<file path="src/rtl/neuron_pkg.sv">
// Shared types, load-port encodings and parameter helpers for the neuron dot-product engine.
package neuron_pkg;

  typedef enum logic [1:0] {
    IDLE = 2'd0,
    MAC  = 2'd1,
    OUT  = 2'd2
  } state_t;

  localparam logic [1:0] SEL_DATA   = 2'd0;
  localparam logic [1:0] SEL_WEIGHT = 2'd1;
  localparam logic [1:0] SEL_BIAS   = 2'd2;
  localparam logic [1:0] SEL_NONE   = 2'd3;

  // Smallest accumulator that holds LANES full-width products without losing the sum.
  function automatic int min_acc_w(input int lanes, input int data_w);
    return 2 * data_w + $clog2(lanes);
  endfunction

endpackage

</file>
<file path="src/rtl/neuron_dot_engine_byte_serializer.sv">
// Loads a WIDTH-bit word and streams it out MSB-first as bytes over valid/ready.
module byte_serializer #(
  parameter int WIDTH = 24
) (
  input  logic             clk,
  input  logic             rst,
  input  logic             load,
  input  logic [WIDTH-1:0] word,
  output logic [7:0]       out_byte,
  output logic             out_valid,
  input  logic             out_ready,
  output logic             last
);

  localparam int NB = WIDTH / 8;
  localparam int CW = (NB > 1) ? $clog2(NB) : 1;
  localparam logic [CW-1:0] LAST_IDX = CW'(NB - 1);

  logic [WIDTH-1:0] shift_r;
  logic [CW-1:0]    idx_r;
  logic             valid_r;
  logic             fire_s;

  assign fire_s    = valid_r & out_ready;
  assign last      = fire_s & (idx_r == LAST_IDX);
  assign out_byte  = shift_r[WIDTH-1 -: 8];
  assign out_valid = valid_r;

  // Byte shifter: the head byte stays put until the consumer accepts it.
  always_ff @(posedge clk or posedge rst) begin
    if (rst) begin
      shift_r <= {WIDTH{1'b0}};
      idx_r   <= {CW{1'b0}};
      valid_r <= 1'b0;
    end else if (load) begin
      shift_r <= word;
      idx_r   <= {CW{1'b0}};
      valid_r <= 1'b1;
    end else if (fire_s) begin
      shift_r <= shift_r << 4'd8;
      idx_r   <= idx_r + CW'(1);
      if (idx_r == LAST_IDX) begin
        valid_r <= 1'b0;
      end
    end
  end

endmodule

</file>
<file path="src/rtl/neuron_dot_engine.sv">
// Single-neuron engine: byte-loaded lanes and bias, one shared MAC, optional ReLU, byte-serial result.
module neuron_dot_engine
  import neuron_pkg::*;
#(
  parameter int LANES  = 4,
  parameter int DATA_W = 8,
  parameter int ACC_W  = 24
) (
  input  logic       clk,
  input  logic       rst,
  input  logic [7:0] in_data,
  input  logic [1:0] in_sel,
  input  logic       in_valid,
  output logic       in_ready,
  input  logic       start,
  input  logic       signed_mode,
  input  logic       relu_en,
  output logic       busy,
  output logic [7:0] out_byte,
  output logic       out_valid,
  input  logic       out_ready,
  output logic       done
);

  if (LANES < 2 || DATA_W < 2 || DATA_W > 8 || (ACC_W % 8) != 0 ||
      ACC_W < min_acc_w(LANES, DATA_W)) begin : g_param_err
    $error("neuron_dot_engine: illegal LANES/DATA_W/ACC_W combination");
  end

  localparam int CNT_W = $clog2(LANES);
  localparam int PROD_W = 2 * DATA_W + 2;
  localparam logic [CNT_W-1:0] LAST_LANE = CNT_W'(LANES - 1);

  state_t state_r, state_nxt_s;

  logic [DATA_W-1:0] data_r   [LANES];
  logic [DATA_W-1:0] weight_r [LANES];
  logic [ACC_W-1:0]  bias_r, bias_nxt_s;
  logic [ACC_W-1:0]  acc_r, result_s;
  logic [CNT_W-1:0]  lane_r;
  logic              signed_r, relu_r, loaded_r, done_r;
  logic              load_fire_s, ser_load_s, ser_last_s;
  logic signed [DATA_W:0]   op_a_s, op_b_s;
  logic signed [PROD_W-1:0] prod_s;

  assign in_ready    = (state_r == IDLE);
  assign busy        = (state_r != IDLE);
  assign load_fire_s = in_valid & in_ready;
  assign ser_load_s  = (state_r == OUT) & ~loaded_r;
  assign done        = done_r;

  always_ff @(posedge clk or posedge rst) begin
    if (rst) begin
      state_r <= IDLE;
    end else begin
      state_r <= state_nxt_s;
    end
  end

  always_comb begin
    state_nxt_s = state_r;
    case (state_r)
      IDLE: begin
        if (start) state_nxt_s = MAC;
        else       state_nxt_s = IDLE;
      end
      MAC: begin
        if (lane_r == LAST_LANE) state_nxt_s = OUT;
        else                     state_nxt_s = MAC;
      end
      OUT: begin
        if (ser_last_s) state_nxt_s = IDLE;
        else            state_nxt_s = OUT;
      end
      default: state_nxt_s = IDLE;
    endcase
  end

  // The accumulator seeds from the post-beat bias so a bias byte arriving with start counts.
  always_comb begin
    if (load_fire_s && (in_sel == SEL_BIAS)) bias_nxt_s = ACC_W'({bias_r, in_data});
    else                                     bias_nxt_s = bias_r;
  end

  always_ff @(posedge clk or posedge rst) begin
    if (rst) begin
      for (int i = 0; i < LANES; i++) begin
        data_r[i]   <= {DATA_W{1'b0}};
        weight_r[i] <= {DATA_W{1'b0}};
      end
      bias_r <= {ACC_W{1'b0}};
    end else begin
      bias_r <= bias_nxt_s;
      if (load_fire_s) begin
        case (in_sel)
          SEL_DATA: begin
            data_r[0] <= in_data[DATA_W-1:0];
            for (int i = 1; i < LANES; i++) data_r[i] <= data_r[i-1];
          end
          SEL_WEIGHT: begin
            weight_r[0] <= in_data[DATA_W-1:0];
            for (int i = 1; i < LANES; i++) weight_r[i] <= weight_r[i-1];
          end
          default: ;
        endcase
      end
    end
  end

  always_comb begin
    if (signed_r) begin
      op_a_s = $signed({data_r[lane_r][DATA_W-1], data_r[lane_r]});
      op_b_s = $signed({weight_r[lane_r][DATA_W-1], weight_r[lane_r]});
    end else begin
      op_a_s = $signed({1'b0, data_r[lane_r]});
      op_b_s = $signed({1'b0, weight_r[lane_r]});
    end
    prod_s = PROD_W'(op_a_s) * PROD_W'(op_b_s);
  end

  always_ff @(posedge clk or posedge rst) begin
    if (rst) begin
      acc_r    <= {ACC_W{1'b0}};
      lane_r   <= {CNT_W{1'b0}};
      signed_r <= 1'b0;
      relu_r   <= 1'b0;
    end else begin
      case (state_r)
        IDLE: begin
          if (start) begin
            acc_r    <= bias_nxt_s;
            lane_r   <= {CNT_W{1'b0}};
            signed_r <= signed_mode;
            relu_r   <= relu_en;
          end
        end
        MAC: begin
          acc_r  <= acc_r + ACC_W'(prod_s);
          lane_r <= lane_r + CNT_W'(1);
        end
        default: ;
      endcase
    end
  end

  always_comb begin
    if (relu_r && signed_r && acc_r[ACC_W-1]) result_s = {ACC_W{1'b0}};
    else                                      result_s = acc_r;
  end

  // loaded_r gives the serializer exactly one load in the first OUT cycle.
  always_ff @(posedge clk or posedge rst) begin
    if (rst) begin
      loaded_r <= 1'b0;
      done_r   <= 1'b0;
    end else begin
      loaded_r <= (state_r == OUT) & ~ser_last_s;
      done_r   <= (state_r == OUT) & ser_last_s;
    end
  end

  byte_serializer #(.WIDTH(ACC_W)) u_ser (
    .clk       (clk),
    .rst       (rst),
    .load      (ser_load_s),
    .word      (result_s),
    .out_byte  (out_byte),
    .out_valid (out_valid),
    .out_ready (out_ready),
    .last      (ser_last_s)
  );

endmodule

</file>
<file path="config.mk">
export PLATFORM = asap7
export DESIGN_NAME = neuron_dot_engine
export DESIGN_NICKNAME = d
export VERILOG_FILES = /design/src/rtl/neuron_pkg.sv /design/src/rtl/neuron_dot_engine_byte_serializer.sv /design/src/rtl/neuron_dot_engine.sv
export SDC_FILE = /design/constraint.sdc
export NUM_CORES = 1
export LEC_CHECK = 0
export ABC_AREA = 0
export BUFFER_PORTS_ARGS = -buffer_cell BUFx2_ASAP7_75t_R
export CAP_MARGIN = 5
export CORE_MARGIN = 1
export CORE_UTILIZATION = 50
export CORNER = WC
export CTS_CLUSTER_DIAMETER = 20
export DETAILED_ROUTE_END_ITERATION = 7
export PLACE_DENSITY_LB_ADDON = 0.3
export SLEW_MARGIN = 20
export SYNTH_ARGS = -nofsm -noshare
export SYNTH_HDL_FRONTEND = slang
export SYNTH_HIERARCHICAL = 1
export SYNTH_MINIMUM_KEEP_SIZE = 0
export SYNTH_SLANG_ARGS = --single-unit
</file>
<file path="constraint.sdc">
# times in ps, capacitances in fF
create_clock -name clk -period 5060 [get_ports clk]
set_clock_uncertainty 20 [all_clocks]
set_input_delay 1012 -clock clk [delete_from_list [all_inputs] [get_ports clk]]
set_output_delay 1012 -clock clk [all_outputs]
set_load 1 [all_outputs]
</file>
==> run metrics, run 1 <==
outcome=complete, no violations; measured slew at the worst slew-check pin=244.9 ps; clock transition time at the flip-flop clock pins of the worst setup and hold paths=25 ps; Routed Wire Length=between 3000 and 4000 um; antenna cell count=0; Critical path destination=acc_r[23]; die footprint=around 430 um^2; pin count of the biggest net entering global routing=69; delay of the slowest cell on the worst path=approximately 150 ps; post-synthesis area per instance=about 0.14 um^2; post-layout min period=1943 ps; proportion of layout cells with a drive suffix above 1=around a third; launching element of the worst setup path=lane_r[1]; instance count after placement with tap cells included=1538; Hold Buf Count CTS=0; sequential element share of the synthesized area=31.69%; setup slack after placement=3106 ps; routed len/inst=2.111 um; number of sinks on the clock net=147; library cells used by synthesis=slightly above 50; vias after detailed routing=11610; setup slack of the most critical reg-to-reg path=3117 ps; number of search-and-repair iterations in the first detailed-routing pass=5; beginning of the worst register-to-register path=lane_r[1]; top fanout value on the critical path=26; worst relative slew slack=23.46%; Crit Path Class=reg2reg; arrival time of the worst setup path=between 2000 and 2500 ps; input/output buffers=28; Top FF cell, synth=DFFASRHQNx1_ASAP7_75t_R; detailed-route DRC error count=0; Post-Syn Instances=1299; fmax=514.8 MHz; minimum setup slack in the final design=3117 ps; final net count=between 1000 and 1500; antenna violation net count after detailed routing=0; unrepaired setup endpoints after global routing=no; final worst path period share=38.39%; Synthesis Warnings=33; count of cells along the worst register-to-register path=32; number of violations reported at the end of detailed-routing iteration 0=311; most used cells in the layout excluding fill and tap cells=INVx1_ASAP7_75t_R (156), DFFASRHQNx1_ASAP7_75t_R (147), TIEHIx1_ASAP7_75t_R (147); number of maximum-capacitance constraint violations=0; die height=about 21 um; number of buffers inserted during clock tree synthesis=17; dpl hpwl=between 2000 and 3000 um; wire length of the first global-routing pass=5269 um; via count of the first global-routing pass=around 10000; flip-flop and latch count after synthesis=around 150; Bufs on Longest Clock Path=2; Data required, critical path=5134 ps; post-cts repair resize count=0; Area Overhead vs Synth=7.247%; combined area of all synthesized cells=175.8 um^2; Slowest cell on crit path=FAx1_ASAP7_75t_R; commonest non-fill, non-tap cell in the layout=INVx1_ASAP7_75t_R; number of fillers in the final layout=1777; clock latency on the worst-skew pair=about 130 ps; I/O pin cnt=29; overall fraction of global-route tracks in use=9.485%; core footprint=roughly 350 um^2; buffer count from post-CTS setup fixing=0; Initial Util=between 50 and 60%; Max H-tree Level=4; Tightest Hold Check Type=reg2reg; Fin Setup TNS=0 ps; Async SR Flop Fraction=between 90% and 100%; Crit. End Element=flop; startpoint type of the worst setup path=flop; vias per cell=7.373; cell at the root of the clock tree=BUFx4_ASAP7_75t_R; number of max-slew violations in the final report=0; Cell Count, Final, Fillers Out=between 1500 and 2000; routability-driven placement congestion ratio=0.5895; capture instance of the worst register-to-register path=acc_r[23]; Chip Width=20.75 um; final setup violation count=0; clock tree from TritonCTS=done; Finished Core Util=54.18%; Hold Vio Cnt, Final=0; most frequent cell on the critical path=FAx1_ASAP7_75t_R; total number of placement rows=69; Remaining Overflow, GRT=0
==> state kept, by name, indices dropped and copies added (netlist names), 2 cells and up <==
register       flops
acc_r             24
bias_r            24
data_r            32
lane_r             2
state_r            2
u_ser/idx_r        2
u_ser/shift_r     24
weight_r          32
==> final cells by class <==
type	instances	area [um^2]	share of cell area [%]
repair buffers	46	4.155	2.203
tie cells	147	6.430	3.410
flip-flops and latches	147	55.72	29.55
multi-input cells	903	105.3	55.86
clock buffers	18	3.572	1.894
well taps	138	4.024	2.134
clock inverters	14	2.100	1.113
inverters	161	7.232	3.835
==> cells in the mapped netlist (4+ instances only) <==
master / n / area (um^2)
AOI211x1_ASAP7_75t_R: 10 / 1.750
AOI221x1_ASAP7_75t_R: 16 / 3.266
MAJx2_ASAP7_75t_R: 23 / 3.018
AOI21x1_ASAP7_75t_R: 56 / 6.532
OAI21x1_ASAP7_75t_R: 26 / 3.033
OR4x1_ASAP7_75t_R: 5 / 0.5103
OAI22x1_ASAP7_75t_R: 6 / 0.8748
OA21x2_ASAP7_75t_R: 64 / 6.532
DFFASRHQNx1_ASAP7_75t_R: 147 / 55.72
AO221x1_ASAP7_75t_R: 9 / 1.312
OA211x2_ASAP7_75t_R: 29 / 3.383
FAx1_ASAP7_75t_R: 52 / 10.61
AND4x1_ASAP7_75t_R: 18 / 1.837
OA22x2_ASAP7_75t_R: 6 / 0.8748
BUFx2_ASAP7_75t_R: 66 / 4.811
BUFx3_ASAP7_75t_R: 9 / 0.7873
AO222x2_ASAP7_75t_R: 4 / 0.6998
BUFx6f_ASAP7_75t_R: 6 / 0.8748
AND5x1_ASAP7_75t_R: 8 / 0.9331
AO22x2_ASAP7_75t_R: 8 / 1.166
NOR2x1_ASAP7_75t_R: 57 / 4.986
AO21x1_ASAP7_75t_R: 51 / 4.461
XNOR2x2_ASAP7_75t_R: 60 / 9.623
AO32x1_ASAP7_75t_R: 12 / 1.400
AND3x1_ASAP7_75t_R: 27 / 2.362
OR3x1_ASAP7_75t_R: 19 / 1.662
XOR2x2_ASAP7_75t_R: 22 / 3.528
OR2x2_ASAP7_75t_R: 37 / 3.237
NAND2x1_ASAP7_75t_R: 103 / 9.010
AO211x2_ASAP7_75t_R: 13 / 3.033
AND2x2_ASAP7_75t_R: 141 / 12.33
INVx1_ASAP7_75t_R: 157 / 6.867
==> worst max-delay path: cells and delay by family, from the launching register on <==
kind	cells	cell delay, ps
simple gates	11	531
buf+inv	5	339
xor+xnor	3	149
compound gates	8	400
fa+ha+maj	5	357
flops	1	80
==> logic make-up (layout without fill, tap and decap cells) <==
kind of cell    count (synthesis)  after routing  synth area share [%]
simple gates                  422            422                 21.57
compound gates                321            321                 22.81
flops                         147            147                 31.69
fa+ha+maj                      75             75                 7.753
other cells                     2            147               0.04975
buf+inv                       247            239                 8.350
xor+xnor                       85             85                 7.778
==> per-layer routing <==
layer	GRT usage (%)	wire length (um)
M3	18.84	1688
M2	23.66	1292
M4	2.039	291
M6	0	0
M7	0	0
M5	1.862	49
==> worst min path at each step <==
| stage | start | slack (ps) | depth (start not counted) | end |
|---|---|---|---|---|
| after floorplan | bias_r[17] | 56 | 1 | bias_r[17] |
| after global placement | bias_r[16] | 60 | 1 | bias_r[16] |
| after detailed placement | bias_r[18] | 60 | 1 | bias_r[18] |
| after CTS | bias_r[16] | 61 | 1 | bias_r[16] |
| after global routing | bias_r[16] | 62 | 1 | bias_r[16] |
| final | bias_r[18] | 60 | 1 | bias_r[18] |
==> per-stage QoR <==
| stage | instance area (um^2) | hold slack [ps] |
|---|---|---|
| final | 188.6 | 59.74 |
| after global routing | 188.6 | 62.11 |
| after CTS | 187.5 | 60.51 |
| after detailed placement | 181.9 | 59.96 |
| after global placement | 181.9 | 60.48 |
| after floorplan | 182.2 | 56.31 |
Power of run 1 is left out: the tool's default activity adds up to more than one toggle a clock period on the data nets, which glitch-free logic cannot reach.
==> run 2: changes to the inputs <==
Clock period 5060 ps to 1920 ps, I/O delays scaled along.
==> run 2 against run 1 <==
Against the previous run: register-to-register slack worse by 3000 ps; die area did not move; first-iteration DRC count grew 14%; sequential cell count unchanged; core utilization is essentially flat; sequential share of layout area about the same; largest cell class unchanged; global-route usage rose by 0.086 points; non-clock buffer count increased by 7; via count shrank 0.93%; clock-buffer cell count increased by 2; final cell count up 0.44%; critical path depth decreased by 5.
==> run metrics, run 2 (synthesis results as in run 1) <==
Cell Count, Final, Fillers Out=around 1600; Area Overhead vs Synth=7.322%; Tightest Hold Check Type=reg2reg; capture instance of the worst register-to-register path=acc_r[23]; outcome=complete, no violations; M2 usage=23.43%; startpoint type of the worst setup path=flop; final setup violation count=0; count of cells along the worst hold path=1; die height=about 21 um; count of cells along the worst register-to-register path=27; I/O pin cnt=29; antenna violation net count after detailed routing=0; vias per cell=7.272; final net count=around 1500; pin count of the biggest net entering global routing=78; number of maximum-capacitance constraint violations=0; commonest non-fill, non-tap cell in the layout=INVx1_ASAP7_75t_R; Fin Setup TNS=0 ps; measured slew at the worst slew-check pin=245.6 ps; largest registers ranked by flip-flop count=data_r: 32 flops, weight_r: 32 flops; input/output buffers=28; top fanout value on the critical path=48; buffer count from post-CTS setup fixing=0; number of violations reported at the end of detailed-routing iteration 0=roughly 350; die footprint=430.6 um^2; unrepaired setup endpoints after global routing=no; Remaining Overflow, GRT=0; overall fraction of global-route tracks in use=9.571%; core footprint=348.1 um^2; number of search-and-repair iterations in the first detailed-routing pass=4; instance count after placement with tap cells included=1546; Hold Path Sink=bias_r[16]; clock latency on the worst-skew pair=133 ps; detailed-route DRC error count=0; most used cells in the layout excluding fill and tap cells=INVx1_ASAP7_75t_R (156), DFFASRHQNx1_ASAP7_75t_R (147), TIEHIx1_ASAP7_75t_R (147); total number of placement rows=69; vias after detailed routing=11500; clock transition time at the flip-flop clock pins of the worst setup and hold paths=24 ps; most frequent cell on the critical path=FAx1_ASAP7_75t_R; cell at the root of the clock tree=BUFx4_ASAP7_75t_R; antenna cell count=0; M3 Resource Use GR=19.52%; wire length of the first global-routing pass=5343 um; Hold Buf Count CTS=0; routed len/inst=2.109 um; Crit Path Class=reg2reg; number of fillers in the final layout=around 1800; number of sinks on the clock net=147; Slowest cell on crit path=FAx1_ASAP7_75t_R; launch instance of the worst min-delay path=bias_r[16]; Data required, critical path=1995 ps; post-cts repair resize count=0; clock tree from TritonCTS=done; final worst path period share=93.41%; delay of the slowest cell on the worst path=174 ps; post-layout min period=1793 ps; Crit. End Element=flop; number of buffers inserted during clock tree synthesis=17; via count of the first global-routing pass=10560; beginning of the worst register-to-register path=lane_r[0]; Initial Util=50.52%; Chip Width=~21 um; fmax=557.6 MHz; grt peak-use layer=M2; worst relative slew slack=23.26%; number of max-slew violations in the final report=0; Bufs on Longest Clock Path=2; Routed Wire Length=approximately 3300 um; dpl hpwl=2535 um; setup slack of the most critical reg-to-reg path=127 ps; M4 usage=2.048%; routability-driven placement congestion ratio=0.5760; arrival time of the worst setup path=roughly 1900 ps; proportion of layout cells with a drive suffix above 1=a little over a third; Hold Vio Cnt, Final=0; Max H-tree Level=4
run 2: worst max-delay path by stage:
stage / startpoint / to / slack (ps)
3_5_place_dp: lane_r[1] / acc_r[23] / 132
6_report: lane_r[0] / acc_r[23] / 127
4_1_cts: lane_r[1] / acc_r[23] / 123
5_1_grt: lane_r[0] / acc_r[23] / 49
2_1_floorplan: lane_r[0] / acc_r[23] / 141
3_3_place_gp: lane_r[1] / acc_r[23] / 159
run 2: worst max-delay path, delay by kind of cell (launching register included):
| kind | cells | cell delay [ps] |
|---|---|---|
| compound gates | 9 | 474 |
| fa+ha+maj | 6 | 579 |
| xor+xnor | 1 | 56 |
| flops | 1 | 121 |
| simple gates | 8 | 344 |
| buf+inv | 3 | 135 |
run 2: layer usage:
metal	part of all wire (%)	routed length, um	up-vias
M1	-	-	4303
M2	39	1292	6570
M3	51	1714	587
M4	8.6	288	37
M5	1.1	38	0
M6	0	0	0
M7	0	0	-
run 2: area by class of cell:
class / instances / area (um^2) / share of cell area (%)
tie cells: 147 / 6.430 / 3.407
clock buffers: 20 / 3.951 / 2.094
clock inverters: 12 / 1.371 / 0.7263
well taps: 138 / 4.024 / 2.132
multi-input cells: 903 / 105.3 / 55.82
repair buffers: 53 / 4.636 / 2.457
flip-flops and latches: 147 / 55.72 / 29.53
inverters: 161 / 7.232 / 3.832
run 2: metrics by stage:
stage / setup slack [ps] / hold slack (ps) / util, % / instance area [um^2]
floorplan: 141.4 / 56.31 / - / 182.2
global placement: 159.2 / 61.24 / 52.44 / 182.5
detailed placement: 131.7 / 62.27 / 52.44 / 182.5
CTS: 123.0 / 62.07 / 53.97 / 187.9
global route: 48.87 / 63.43 / 54.21 / 188.7
finish: 126.5 / 60.79 / 54.21 / 188.7
Power of run 2 is left out for the same reason.
==> run 3: changes to the inputs <==
Settings changed: CTS_CLUSTER_DIAMETER 20 to unset.
Clock period 1920 ps to 1790 ps, I/O delays scaled along.
==> run 3 against run 2 <==
Against the previous run: critical path depth fell by 3; cell area grew 0.23%; critical endpoint unchanged; largest cell class unchanged; final cell count is 0.76% higher; non-clock buffer count increased by 13; wire length hardly changed; clock-buffer cell count rose by 1; global-route usage about the same; sequential share of layout area fell by 0.068 points; first-iteration DRC count shrank 9.9%; via count up 1.6%; core utilization rose by 0.13 points.
==> run metrics, run 3 (synthesis results as in run 1) <==
outcome=complete, no violations; Remaining Overflow, GRT=0; via count of the first global-routing pass=10310; Finished Core Util=54.34%; count of cells along the worst hold path=1; startpoint type of the worst setup path=flop; worst relative slew slack=23.87%; Hold Vio Cnt, Final=0; die height=20.75 um; routed len/inst=2.094 um; beginning of the worst register-to-register path=lane_r[0]; Fin Setup TNS=0 ps; vias after detailed routing=11680; launch instance of the worst min-delay path=bias_r[16]; post-layout min period=roughly 1700 ps; dpl hpwl=about 2600 um; commonest non-fill, non-tap cell in the layout=INVx1_ASAP7_75t_R; core footprint=348.1 um^2; die footprint=430.6 um^2; total number of placement rows=between 60 and 70; Slowest cell on crit path=FAx1_ASAP7_75t_R; number of max-slew violations in the final report=0; Area Overhead vs Synth=7.570%; Routed Wire Length=3335 um; Crit. End Element=flop; setup slack of the most critical reg-to-reg path=71 ps; antenna cell count=0; antenna violation net count after detailed routing=0; launching element of the worst setup path=lane_r[0]; input/output buffers=28; wire length of the first global-routing pass=5338 um; number of maximum-capacitance constraint violations=0; Hold Path Sink=bias_r[16]; I/O pin cnt=29; largest registers ranked by flip-flop count=data_r: 32 flops, weight_r: 32 flops; number of sinks on the clock net=147; unrepaired setup endpoints after global routing=no; Max H-tree Level=4; Chip Width=between 20 and 25 um; clock tree from TritonCTS=done; Crit Path Class=reg2reg; CP Cell Sequence=BUFx5, NAND2x1, OA211x2, OR2x2, XNOR2x2, XNOR2x2, NAND2x1, FAx1, INVx1, FAx1, FAx1, XNOR2x2, OA21x2, AOI22x1, MAJx2, OR2x2, OA31x2, OR4x1, XNOR2x1, AO221x2, OA21x2, OR4x1, AND4x1, NOR3x1; clock latency on the worst-skew pair=129 ps; most used cells in the layout excluding fill and tap cells=INVx1_ASAP7_75t_R (156), DFFASRHQNx1_ASAP7_75t_R (147), TIEHIx1_ASAP7_75t_R (147); capture instance of the worst register-to-register path=acc_r[23]; arrival time of the worst setup path=approximately 1800 ps; delay of the slowest cell on the worst path=173 ps; overall fraction of global-route tracks in use=about a tenth; Data required, critical path=1864 ps; clock transition time at the flip-flop clock pins of the worst setup and hold paths=~24 ps; vias per cell=around 7.3; final setup violation count=0; measured slew at the worst slew-check pin=243.6 ps; number of violations reported at the end of detailed-routing iteration 0=318; detailed-route DRC error count=0; cell at the root of the clock tree=BUFx4_ASAP7_75t_R; top fanout value on the critical path=32; Initial Util=roughly 51%; number of buffers inserted during clock tree synthesis=17; count of cells along the worst register-to-register path=24; final net count=1512; proportion of layout cells with a drive suffix above 1=between 30% and 40%; Bufs on Longest Clock Path=2; routability-driven placement congestion ratio=0.6038; pin count of the biggest net entering global routing=68; Cell Count, Final, Fillers Out=between 1500 and 2000; fmax=581.6 MHz; final worst path period share=96.05%; instance count after placement with tap cells included=1555; number of search-and-repair iterations in the first detailed-routing pass=4; Tightest Hold Check Type=reg2reg
-- run 3: cell count changes in the layout (fill, tap and decap cells not counted), moves of 2 or more --
cell | before | now
BUFx2_ASAP7_75t_R | 48 | 60
INVx4_ASAP7_75t_R | 6 | 3
INVx5_ASAP7_75t_R | 3 | 1
BUFx5_ASAP7_75t_R | 0 | 2
INVx3_ASAP7_75t_R | 3 | 7
-- run 3: through the flow --
stage	area (um^2)	hold slack, ps	setup slack, ps
finish	189.1	64.90	70.68
global route	189.1	66.86	2.945
CTS	188.2	65.02	60.64
detailed placement	183.2	64.97	67.26
global placement	183.2	63.72	90.11
floorplan	182.2	56.31	11.39
-- run 3: layer usage --
layer | vias up | global-route usage, % | wire length [um]
M7 | - | 0 | 0
M5 | 0 | 1.749 | 42
M3 | 639 | 18.92 | 1675
M2 | 6679 | 24.37 | 1324
M4 | 32 | 1.894 | 293
M6 | 0 | 0 | 0
M1 | 4333 | - | -
-- run 3: worst max-delay path, delay by kind of cell (launching register included) --
kind	cells	cell delay [ps]
AOI/OAI and AO/OA	6	256
xor gates and xnor gates	4	254
adders and majority gates	4	497
buffers and inverters	2	169
DFF	1	111
and+or+nand+nor	8	367
-- run 3: cell type report --
class / count / area [um^2]
Clock inverter: 10 / 0.8748
Inverter: 161 / 7.232
Timing Repair Buffer: 66 / 5.365
Multi-Input combinational cell: 903 / 105.3
Clock buffer: 21 / 4.155
Sequential cell: 147 / 55.72
Tie cell: 147 / 6.430
Fill cell: 1818 / 158.9
Tap cell: 138 / 4.024
-- run 3: repair_timing --
| item | in CTS | in global routing |
|---|---|---|
| hold buffers | 0 | 0 |
| endpoints found under the hold margin | 0 | 0 |
| setup buffers | 0 | 4 |
| setup endpoints to repair | 0 | 3 |
| resized for setup | 0 | 0 |
-- run 3: worst max-delay path by stage --
stage | slack, ps | endpoint | depth (start not counted)
6_report | 71 | acc_r[23] | 24
5_1_grt | 3 | acc_r[23] | 31
3_5_place_dp | 67 | acc_r[23] | 29
2_1_floorplan | 11 | acc_r[23] | 37
4_1_cts | 61 | acc_r[23] | 29
3_3_place_gp | 90 | acc_r[23] | 28
Power of run 3 is left out for the same reason.
